## config.mk

```make
export PLATFORM = asap7
export DESIGN_NAME = alu_bit_serial_sequencer
export DESIGN_NICKNAME = d
export VERILOG_FILES = /design/src/rtl/alu_bit_serial_sequencer.sv
export SDC_FILE = /design/constraint.sdc
export NUM_CORES = 1
export LEC_CHECK = 0
export BUFFER_PORTS_ARGS = -buffer_cell BUFx2_ASAP7_75t_R
export CAP_MARGIN = 20
export CORE_UTILIZATION = 60
export CORNER = WC
export CTS_CLUSTER_SIZE = 10
export DETAILED_ROUTE_END_ITERATION = 8
export PLACE_DENSITY = 0.92
export SETUP_SLACK_MARGIN = 2.0
export SLEW_MARGIN = 40
export SYNTH_ARGS = -nofsm -noshare
export SYNTH_HDL_FRONTEND = slang
export SYNTH_SLANG_ARGS = --single-unit
```

## constraint.sdc

```tcl
# times in ps, capacitances in fF
create_clock -name clk -period 955 [get_ports clk]
set_input_delay 191 -clock clk [delete_from_list [all_inputs] [get_ports clk]]
set_output_delay 191 -clock clk [all_outputs]
set_load 1 [all_outputs]
```

## src/rtl/alu_bit_serial_sequencer.sv

```systemverilog
`default_nettype none
// ============================================================================
// Module   : alu_bit_serial_sequencer
// Purpose  : Drives one combinational 1-bit ALU slice through a full-width
//            operation, LSB first, chaining CarryOut back into CarryIn, and
//            assembles the full-width result plus Zero/Overflow/CarryOut.
//            One operation takes WIDTH+2 cycles from start to ready.
// Revision : 1.0 - initial release
// ============================================================================
module alu_bit_serial_sequencer #(
  parameter int WIDTH = 24
) (
  input  logic             clk,
  input  logic             rst_n,
  // request handshake
  input  logic             start,
  output logic             ready,
  input  logic [3:0]       ALUCtl,
  input  logic [WIDTH-1:0] OpA,
  input  logic [WIDTH-1:0] OpB,
  // slice drive
  output logic             SliceA,
  output logic             SliceB,
  output logic             SliceAInvert,
  output logic             SliceBInvert,
  output logic             SliceCarryIn,
  output logic             SliceLess,
  output logic [2:0]       SliceOperation,
  // slice response (combinational from the drive above)
  input  logic             SliceResult,
  input  logic             SliceCarryOut,
  // completed-operation outputs
  output logic [WIDTH-1:0] Result,
  output logic             Zero,
  output logic             Overflow,
  output logic             CarryOut,
  output logic             done
);

  localparam int              IDX_W    = $clog2(WIDTH);
  localparam logic [IDX_W-1:0] LAST_IDX = IDX_W'(WIDTH - 1);

  typedef enum logic [1:0] {
    IDLE = 2'd0,
    RUN  = 2'd1,
    DONE = 2'd2
  } state_e;

  state_e             state_q, state_d;
  logic [WIDTH-1:0]   a_q, a_d;
  logic [WIDTH-1:0]   b_q, b_d;
  logic [3:0]         ctl_q, ctl_d;
  logic [IDX_W-1:0]   idx_q, idx_d;
  logic               carry_q, carry_d;
  logic [WIDTH-1:0]   acc_q, acc_d;
  logic [WIDTH-1:0]   result_q, result_d;
  logic               zero_q, zero_d;
  logic               ovf_q, ovf_d;
  logic               cout_q, cout_d;

  // Decoded view of the latched control word
  logic [1:0]         w_op;
  logic               w_is_arith;
  logic               w_is_addsub;
  logic               w_is_slt;
  logic               w_last;
  logic               w_run;

  // Final-bit datapath
  logic               w_ovf;
  logic               w_set;
  logic [WIDTH-1:0]   w_acc_ins;
  logic [WIDTH-1:0]   w_final;

  assign w_op        = ctl_q[1:0];
  assign w_is_arith  = w_op[1];
  assign w_is_addsub = (w_op == 2'b10);
  assign w_is_slt    = (w_op == 2'b11);
  assign w_last      = (idx_q == LAST_IDX);
  assign w_run       = (state_q == RUN);

  // Overflow compares the carry into the MSB with the carry out of it;
  // the SLT set bit is the true sign of A-B, corrected for overflow.
  assign w_ovf       = carry_q ^ SliceCarryOut;
  assign w_set       = SliceResult ^ w_ovf;
  assign w_final     = w_is_slt ? {{(WIDTH-1){1'b0}}, w_set} : w_acc_ins;

  // Insert the slice's current result bit into the assembled word
  always_comb begin
    w_acc_ins        = acc_q;
    w_acc_ins[idx_q] = SliceResult;
  end

  // Slice drive: everything is held at 0 outside RUN so the slice is quiet
  always_comb begin
    SliceA         = w_run & a_q[idx_q];
    SliceB         = w_run & b_q[idx_q];
    SliceAInvert   = w_run & ctl_q[3];
    SliceBInvert   = w_run & ctl_q[2];
    SliceCarryIn   = w_run & carry_q;
    SliceLess      = 1'b0;
    SliceOperation = 3'b000;
    if (w_run) begin
      // SLT evaluates A-B through the adder path; the set bit is formed here
      SliceOperation = w_is_slt ? 3'b010 : {1'b0, w_op};
    end
  end

  // Next-state and datapath updates for the IDLE -> RUN -> DONE sequence
  always_comb begin
    state_d  = state_q;
    a_d      = a_q;
    b_d      = b_q;
    ctl_d    = ctl_q;
    idx_d    = idx_q;
    carry_d  = carry_q;
    acc_d    = acc_q;
    result_d = result_q;
    zero_d   = zero_q;
    ovf_d    = ovf_q;
    cout_d   = cout_q;

    case (state_q)
      IDLE: begin
        if (start) begin
          a_d     = OpA;
          b_d     = OpB;
          ctl_d   = ALUCtl;
          idx_d   = '0;
          // BInvert doubles as the +1 of two's-complement subtraction
          carry_d = ALUCtl[2];
          acc_d   = '0;
          state_d = RUN;
        end
      end

      RUN: begin
        acc_d   = w_acc_ins;
        carry_d = SliceCarryOut;
        if (w_last) begin
          idx_d    = '0;
          result_d = w_final;
          zero_d   = (w_final == '0);
          ovf_d    = w_is_addsub & w_ovf;
          cout_d   = w_is_arith & SliceCarryOut;
          state_d  = DONE;
        end else begin
          idx_d    = idx_q + 1'b1;
        end
      end

      DONE: begin
        state_d = IDLE;
      end

      default: begin
        state_d = IDLE;
      end
    endcase
  end

  // State and datapath registers; reset aborts any operation in flight
  always_ff @(posedge clk or negedge rst_n) begin
    if (!rst_n) begin
      state_q  <= IDLE;
      a_q      <= '0;
      b_q      <= '0;
      ctl_q    <= '0;
      idx_q    <= '0;
      carry_q  <= 1'b0;
      acc_q    <= '0;
      result_q <= '0;
      zero_q   <= 1'b0;
      ovf_q    <= 1'b0;
      cout_q   <= 1'b0;
    end else begin
      state_q  <= state_d;
      a_q      <= a_d;
      b_q      <= b_d;
      ctl_q    <= ctl_d;
      idx_q    <= idx_d;
      carry_q  <= carry_d;
      acc_q    <= acc_d;
      result_q <= result_d;
      zero_q   <= zero_d;
      ovf_q    <= ovf_d;
      cout_q   <= cout_d;
    end
  end

  assign ready    = (state_q == IDLE);
  assign done     = (state_q == DONE);
  assign Result   = result_q;
  assign Zero     = zero_q;
  assign Overflow = ovf_q;
  assign CarryOut = cout_q;

endmodule
`default_nettype wire

```

==> results.yml, run 1 <==
setup_path:
  cp_data_arrival_time_ps: 618
  cp.required_ps: 764
  reg2reg_setup_slack_ps: 306
  cp-startpoint: "idx_q[1]"
  end_kind: "output pin"
  startpoint_type: "flip-flop"
  r2r_start: "idx_q[4]"
  path_max_fanout: 26
  crit_type: "flip-flop to output pin"
layout:
  fin_nets: 912
  drive_gt1_share_pct: 25.7
  syn2layout_area_growth_pct: 14.3
  antenna_cells: 0
  fillerInstances: 752
  stdcell_area_um2: 107
global_route:
  grt-ovfl-total: 0
  grt_pass1_wl_um: 3010
  grt_start_max_net_pins: 99
  first_global_vias: 6279
  track_usage_pct: 10.9
power_and_ir_drop:
  peakVddDrop_mv: 1.64
  p_leak_uw: 1.07
  p_per_area_nw_per_um2: 4970
clock_tree:
  cts_buffers: 9
  clock_path_buffers: 2
  cts-htree-levels: 3
  cts_setup_buffers: 0
  cts_num_sinks: 111
  cts_tree: "done"
  postCtsHoldBufs: 0
  path_clk_slew_ps: 45
  post_cts_resized: 0
  clock_latency_ps: 99
  root_buffer: "BUFx4"
timing:
  skew_ps: 7.16
  tns_ps: 0
  finalCritPeriodShare_pct: 84.7
  worst_pin_slew_ps: 168
  max_freq_mhz: 1240
  fin_crit_ps: 809
  setup_slack_ps: 146
  hold_viol_final: 0
  rsz0062_at_grt: "no"
  relSlewSlack_pct: 47.6
  setup_violations: 0
  slew_viol_final: 0
drt:
  drt_iter0_markers: 220
  m4_length_um: 255
  vias: 6920
  highest_layer: "M5"
  wl_m2_um: 596
  ant_nets: 0
  wl_per_cell_um: 1.95
  drtPass1Iterations: 4
  drc: 0
  drt_wl_total_um: 1850
  vias_per_cell: 7.28
  route.m3.wl_um: 949
logic_synthesis:
  synth_compound_area_share_pct: 23.1
  synth_top_area_share_pct: 45.1
  synth_cells: 700
  synthSimpleGateAreaFrac_pct: 21.0
  ys_ff_latch: 111
  yosys.area.top_type: "DFFASRHQNx1"
  synth_xor_area_share_pct: 0.172
  syn_avg_cell_area_um2: 0.133
  seq_area_frac_synth_pct: 45.1
  yosys-top-cells-area: "DFFASRHQNx1 45%, AO21x1 9.6%, NOR2x1 6.0%"
  post-synth-top-count-cell: "DFFASRHQNx1"
  synth_comb_area_leader: "compound AO/OA/AOI/OAI gates"
  synth-main-ff-cell: "DFFASRHQNx1"
  ys_types: 30
  ys_top_cells_by_count: "111 x DFFASRHQNx1, 102 x AO21x1, 78 x INVx1"
  synthArstFlopShare_pct: 100
  yosysWarnings: 1
  synth-adder-area-share_pct: 0
  syn_area_um2: 93.3
floorplanning:
  dieArea_um2: 209
  pin_count: 95
  fp.dieH_um: 14.5
  die_w_um: 14.5
  start_util_pct: 61.8
  rows: 45
  coreArea_um2: 151
placement:
  gp_congestion: 0.577
  dpl_cell_area_um2: 104
  dp_hpwl_um: 1340
  dp_slack_ps: 260
  port-buffer-count: 92
outcome:
  status: "finished, final reports clean"
run:
  cap_violations: 0
min_path:
  hp-class: "input pin to async pin"
## worst max-delay path, cell delays in order, from the launching register on
cell	delay, ps
DFFASRHQNx1	115
BUFx3	52
BUFx3	41
BUFx6f	46
NAND2x1	17
OA211x2	54
AO21x1	34
AO32x1	49
OR3x1	45
AND2x2	32
BUFx2	30
## metal layers
layer	vias to the layer above	GRT usage, %
M7	-	0
M6	0	0
M5	0	3.26
M4	57	2.96
M3	587	22.5
M2	3702	24.7
M1	2574	-
## path summary, 6_finish.rpt
path	end	depth (start not counted)
min	CarryOut	1
max in group asynchronous	a_q[4]	3
min reg2reg	Overflow	1
max reg2reg	Result[23]	9
max	SliceB	10
min in group clk	Overflow	1
## cell families after synthesis
group | count (synthesis)
simple gates | 214
compound gates | 208
buf+inv | 164
flops | 111
other cells | 2
xor+xnor | 1
## placed cells by master, fill, tap and decap left out, drive strengths merged, types with 8 or more instances in the layout
master / n
AND2: 30
AND3: 24
AND4: 10
AO21: 102
AO22: 8
AO32: 33
BUF: 132
DFFASRHQN: 111
INV: 81
NAND2: 31
NOR2: 64
OA21: 9
OA211: 27
OAI21: 23
OR2: 16
OR3: 13
OR4: 10
OR5: 10
TIEHI: 111
## through the flow
step | hold slack (ps) | utilization [%] | total power (µW) | std cells
finish | 75.4 | 70.6 | 530 | 950
global route | 65.1 | 70.6 | 549 | 950
CTS | 72.7 | 69.9 | 523 | 946
detailed placement | 84.3 | 68.6 | 462 | 930
global placement | 82.2 | 67.7 | 455 | 920
floorplan | 79.1 | - | 433 | 811
## final cells by class
| type | instances | area [µm²] | share of cell area (%) |
|---|---|---|---|
| Sequential cell | 111 | 42.1 | 39.5 |
| Multi-Input combinational cell | 423 | 41.2 | 38.7 |
| Timing Repair Buffer | 117 | 10.2 | 9.55 |
| Tie cell | 113 | 4.94 | 4.64 |
| Inverter | 80 | 3.54 | 3.32 |
| Tap cell | 90 | 2.62 | 2.46 |
| Clock buffer | 15 | 1.92 | 1.81 |
| Clock inverter | 1 | 0.0729 | 0.0684 |
## power by group
group | leakage, µW | switching [µW] | internal (µW)
Clock | 0.0352 | 33.1 | 29.6
Sequential | 0.237 | 32.0 | 152
Combinational | 0.800 | 139 | 143
Total | 1.07 | 204 | 325
## flip-flops by register name (all words and copies together) (netlist names)
signal / count
acc_q: 24
ctl_q: 4
state_q: 2
idx_q: 5
Result: 24
a_q: 24
Zero: 1
CarryOut: 1
carry_q: 1
Overflow: 1
b_q: 24
Note: power is estimated with default switching activity, not from simulation.
==> inputs of run 2 (changes only) <==
--- a/config.mk
+++ b/config.mk
@@ -7,11 +7,11 @@
 export LEC_CHECK = 0
 export BUFFER_PORTS_ARGS = -buffer_cell BUFx2_ASAP7_75t_R
 export CAP_MARGIN = 20
-export CORE_UTILIZATION = 60
+export CORE_UTILIZATION = 59
 export CORNER = WC
 export CTS_CLUSTER_SIZE = 10
 export DETAILED_ROUTE_END_ITERATION = 8
-export PLACE_DENSITY = 0.92
+export PLACE_DENSITY = 0.91
 export SETUP_SLACK_MARGIN = 2.0
 export SLEW_MARGIN = 40
 export SYNTH_ARGS = -nofsm -noshare
==> constraint.sdc (replaced) <==
# times in ps, capacitances in fF
create_clock -name clk -period 750 [get_ports clk]
set_input_delay 150 -clock clk [delete_from_list [all_inputs] [get_ports clk]]
set_output_delay 150 -clock clk [all_outputs]
set_load 1 [all_outputs]
==> run 2 against run 1 <==
Clock-buffer cell count unchanged. Routed wire length decreased by 2.2%. Cell count increased by 0.11%. Sequential cell count unchanged. Combinational power increased by 25%. Critical path depth decreased by 3. Sequential share of layout area increased by 0.35 points. Critical path type unchanged. Highest routed layer unchanged. Power increased by 25%. Sequential power increased by 26%. Via count decreased by 0.27%. Setup slack got worse by 120 ps. Global-route usage decreased by 0.34 points.
==> results.yml, run 2 (synthesized netlist as in run 1, its figures left out) <==
setup_path:
  rr_endpoint: "Zero"
  cp_data_arrival_time_ps: 577
  crit_type: "flip-flop to output pin"
  cp.required_ps: 600
  reg2reg_setup_slack_ps: 138
  startpoint_type: "flip-flop"
  r2r_start: "idx_q[3]"
  rr_worst_depth: 7
  path_max_fanout: 28
  end_kind: "output pin"
layout:
  syn2layout_area_growth_pct: 13.3
  layout_common_cells: "111 x DFFASRHQNx1, 111 x TIEHIx1, 106 x BUFx2"
  stdcell_area_um2: 106
  antenna_cells: 0
  fin_nets: 911
  drive_gt1_share_pct: 25.7
placement:
  port-buffer-count: 92
  dpl_cell_area_um2: 103
  gp_congestion: 0.595
  dp_hpwl_um: 1310
timing:
  fin_crit_ps: 727
  skew_ps: 6.83
  tns_ps: 0
  rsz0062_at_grt: "no"
  max_freq_mhz: 1380
  worst_pin_slew_ps: 180
  relSlewSlack_pct: 43.7
  hold_viol_final: 0
  slew_viol_final: 0
  finalCritPeriodShare_pct: 96.9
  setup_violations: 0
global_route:
  grt-ovfl-total: 0
  track_usage_pct: 10.6
  grt_pass1_wl_um: 2940
  grt_start_max_net_pins: 79
  first_global_vias: 6262
floorplanning:
  dieArea_um2: 212
  start_util_pct: 60.0
  rows: 46
  die_w_um: 14.6
  pin_count: 95
  fp.dieH_um: 14.6
  coreArea_um2: 156
clock_tree:
  path_clk_slew_ps: 43
  root_buffer: "BUFx4"
  clock_latency_ps: 98
  cts_buffers: 9
  cts_tree: "done"
  cts_num_sinks: 111
  postCtsHoldBufs: 0
  clock_path_buffers: 2
  cts-htree-levels: 3
power_and_ir_drop:
  intPower_uw: 407
  power_switching_uw: 257
  peakVddDrop_mv: 2.45
  p_comb_share_pct: 53.1
  sw_frac_of_total_pct: 38.6
  seqPwrFrac_pct: 35.2
  clockPowerShare_pct: 11.7
  p_leak_uw: 1.03
  p_per_area_nw_per_um2: 6290
drt:
  drtPass1Iterations: 4
  drc: 0
  vias_per_cell: 7.26
  drt_wl_total_um: 1810
  wl_per_cell_um: 1.91
  ant_nets: 0
  vias: 6901
  drt_iter0_markers: 229
outcome:
  status: "finished, final reports clean"
run:
  cap_violations: 0
min_path:
  hp-class: "input pin to async pin"
run 2: worst max-delay path by stage:
stage,end,start
after global routing,SliceA,idx_q[0]
after floorplan,SliceA,idx_q[1]
after detailed placement,SliceA,idx_q[1]
after CTS,SliceA,idx_q[1]
after global placement,SliceB,idx_q[1]
final,SliceB,idx_q[0]
run 2: cell type report:
cell class	instances	area (µm²)
repair buffers	116	9.24
multi-input cells	423	41.2
tie cells	113	4.94
well taps	92	2.68
clock buffers	15	1.85
flip-flops and latches	111	42.1
inverters	80	3.56
clock inverters	1	0.0729
fillers	815	49.9
run 2: power by group through the flow:
stage	combinational [µW]	sequential [µW]	clock (µW)
after floorplan	322	229	0
after global placement	342	238	0
after detailed placement	347	239	0
after CTS	348	235	78.6
after global routing	371	237	82.5
final	353	234	77.8
run 2: per-layer routing:
| metal | track usage [%] | routed length, µm |
|---|---|---|
| M7 | 0 | 0 |
| M6 | 0 | 0 |
| M5 | 3.88 | 73 |
| M4 | 2.84 | 267 |
| M3 | 21.3 | 891 |
| M2 | 23.9 | 582 |
run 2: through the flow:
| stage | power (µW) | worst slack (ps) | hold slack, ps | instances | util, % |
|---|---|---|---|---|---|
| after floorplan | 551 | 174 | 79.1 | 811 | - |
| after global placement | 581 | 134 | 82.6 | 929 | 66.0 |
| after detailed placement | 586 | 128 | 85.2 | 932 | 66.2 |
| after CTS | 662 | 10.6 | 63.5 | 948 | 67.4 |
| after global routing | 690 | 5.17 | 28.3 | 951 | 67.9 |
| final | 664 | 23.5 | 35.5 | 951 | 67.9 |
run 2: critical path: stages, from the launching register on:
cell         delay, ps
DFFASRHQNx1        105
BUFx2               85
OA211x2             94
OR3x1               49
AND3x1              28
OR3x1               43
AND2x2              31
BUFx2               31
run 2: what timing repair did:
| item | in CTS | in global routing |
|---|---|---|
| endpoints found under the setup margin | 0 | 2 |
| endpoints found under the hold margin | 0 | 0 |
| setup buffers | 0 | 1 |
| gates resized for setup | 0 | 2 |
==> inputs of run 3 (changes only) <==
--- a/config.mk
+++ b/config.mk
@@ -7,13 +7,14 @@
 export LEC_CHECK = 0
 export BUFFER_PORTS_ARGS = -buffer_cell BUFx2_ASAP7_75t_R
 export CAP_MARGIN = 20
+export CORE_ASPECT_RATIO = 2
+export CORE_MARGIN = 2.5
 export CORE_UTILIZATION = 59
 export CORNER = WC
 export CTS_CLUSTER_SIZE = 10
 export DETAILED_ROUTE_END_ITERATION = 8
 export PLACE_DENSITY = 0.91
 export SETUP_SLACK_MARGIN = 2.0
-export SLEW_MARGIN = 40
 export SYNTH_ARGS = -nofsm -noshare
 export SYNTH_HDL_FRONTEND = slang
 export SYNTH_SLANG_ARGS = --single-unit
==> run 3 against run 2 <==
Sequential power about the same. Global-route usage down 2.8 points. Register-to-register slack improved by 17 ps. Maximum frequency is 0.35% lower. Setup slack got worse by 2.5 ps. Critical path depth is 1 higher. Hold slack better by 34 ps. Die area increased by 49%. Non-clock buffer count shrank 5. Cell count is 3.5% higher. Final area rose by 0.19%. Critical path type unchanged.
==> results.yml, run 3 (synthesized netlist as in run 1, its figures left out) <==
setup_path:
  cp_data_arrival_time_ps: 579
  rr_worst_depth: 7
  r2r_start: "idx_q[0]"
  cp.required_ps: 600
  reg2reg_setup_slack_ps: 155
  critPathSlowestCell: "DFFASRHQNx1"
  path_max_fanout: 35
  startpoint_type: "flip-flop"
  crit_type: "flip-flop to output pin"
  rr_endpoint: "Zero"
  worst_path_largest_cell_delay_ps: 130
  end_kind: "output pin"
  crit_chain: "BUFx6f > NAND2x1 > OA211x2 > AO21x1 > AO32x1 > OR3x1 > AND2x2 > BUFx2"
  path_delay_family: "compound AO/OA/AOI/OAI gates"
  critical_path_buf_inv_count: 2
power_and_ir_drop:
  sw_frac_of_total_pct: 40.4
  p_per_area_nw_per_um2: 6300
  seqPwrFrac_pct: 35.2
  peakVddDrop_mv: 1.91
  p_comb_share_pct: 53.7
  intPower_uw: 396
  clockPowerShare_pct: 11.1
  p_leak_uw: 1.00
  power_switching_uw: 269
drt:
  ant_nets: 0
  vias_per_cell: 6.90
  drt_iter0_markers: 252
  drc: 0
  wl_per_cell_um: 2.10
  vias: 6793
  drtPass1Iterations: 4
  route.m3.wl_um: 1120
  wl_m2_um: 609
  m4_length_um: 219
  drt_wl_total_um: 2070
timing:
  hold_viol_final: 0
  tns_ps: 0
  finalCritPeriodShare_pct: 97.2
  fin_crit_ps: 729
  slew_viol_final: 0
  setup_slack_ps: 21.0
  skew_ps: 7.77
  relSlewSlack_pct: 22.1
  max_freq_mhz: 1370
  worst_pin_slew_ps: 249
  setup_violations: 0
  rsz0062_at_grt: "no"
placement:
  port-buffer-count: 92
  dp_slack_ps: 111
  dp_hpwl_um: 1560
  gp_congestion: 0.621
layout:
  drive_gt1_share_pct: 25.2
  antenna_cells: 0
  fillerInstances: 854
  layout_common_cells: "111 x DFFASRHQNx1, 111 x TIEHIx1, 105 x BUFx2"
  syn2layout_area_growth_pct: 13.5
  fin_nets: 906
min_path:
  hp-class: "input pin to flip-flop"
  holdPathStages: 2
  hold_end: "b_q[23]"
  min_from: "OpB[23]"
global_route:
  first_global_vias: 6229
  track_usage_pct: 7.74
  grt_pass1_wl_um: 3200
  grt_start_max_net_pins: 77
  grt-ovfl-total: 0
clock_tree:
  cts_num_sinks: 111
  root_buffer: "BUFx4"
  clock_path_buffers: 2
  postCtsHoldBufs: 0
  cts_buffers: 9
  cts-htree-levels: 3
  clock_latency_ps: 100
  cts_tree: "done"
  path_clk_slew_ps: 52
floorplanning:
  coreArea_um2: 154
  die_w_um: 13.9
  rows: 65
  fp.dieH_um: 22.8
  pin_count: 95
  start_util_pct: 60.4
  dieArea_um2: 316
run:
  cap_violations: 0
outcome:
  status: "finished, final reports clean"
-- run 3: cell count changes in the layout (fill, tap and decap cells not counted), sizes merged --
cell     delta
INV         +4
BUF        -10
CKINVDC     +1
-- run 3: metrics by stage --
| step | instance area (µm²) | total power (µW) | utilization (%) | hold WS [ps] | instances |
|---|---|---|---|---|---|
| final | 106 | 666 | 68.5 | 69.3 | 984 |
| after global routing | 106 | 689 | 68.5 | 64.1 | 984 |
| after CTS | 106 | 662 | 68.4 | 69.0 | 981 |
| after detailed placement | 104 | 589 | 67.1 | 83.8 | 964 |
| after global placement | 104 | 584 | 67.1 | 82.4 | 964 |
| after floorplan | 98.1 | 551 | - | 79.1 | 811 |
-- run 3: worst max path at each step --
| stage | start | end | slack [ps] | cells past startpoint |
|---|---|---|---|---|
| after floorplan | idx_q[1] | SliceA | 174 | 9 |
| after global placement | idx_q[1] | SliceB | 116 | 8 |
| after CTS | idx_q[2] | SliceA | 8 | 6 |
| final | idx_q[1] | SliceB | 21 | 8 |
| after detailed placement | idx_q[1] | SliceB | 111 | 8 |
| after global routing | idx_q[1] | SliceB | 4 | 8 |
-- run 3: power groups by stage --
| stage | Clock, µW | Sequential (µW) | Combinational (µW) |
|---|---|---|---|
| after floorplan | 0 | 229 | 322 |
| after global placement | 0 | 239 | 344 |
| after detailed placement | 0 | 241 | 349 |
| after CTS | 74.1 | 236 | 352 |
| after global routing | 77.9 | 238 | 373 |
| final | 73.7 | 235 | 358 |
-- run 3: routing by layer --
metal  GRT usage (%)  vias to the layer above
M1                 -                     2562
M2              14.1                     3647
M4              2.29                       73
M5              3.36                        2
M7                 0                        -
M3              17.6                      509
M6                 0                        0
-- run 3: area by class of cell --
type                       instances  area [µm²]  area share (%)
clock buffer                      10        1.12            1.06
clock inverter                     6       0.831           0.785
inverter                          80        3.54            3.35
multi-input combinational        423        41.2            38.9
sequential                       111        42.1            39.7
tap                              130        3.79            3.58
tie                              113        4.94            4.67
timing repair buffer             111        8.33            7.86
-- run 3: timing repair --
item,CTS,global route
setup buffers,1,3
hold endpoints to repair,0,0
gates resized for setup,0,1
endpoints found under the setup margin,2,2
pin swaps,0,0
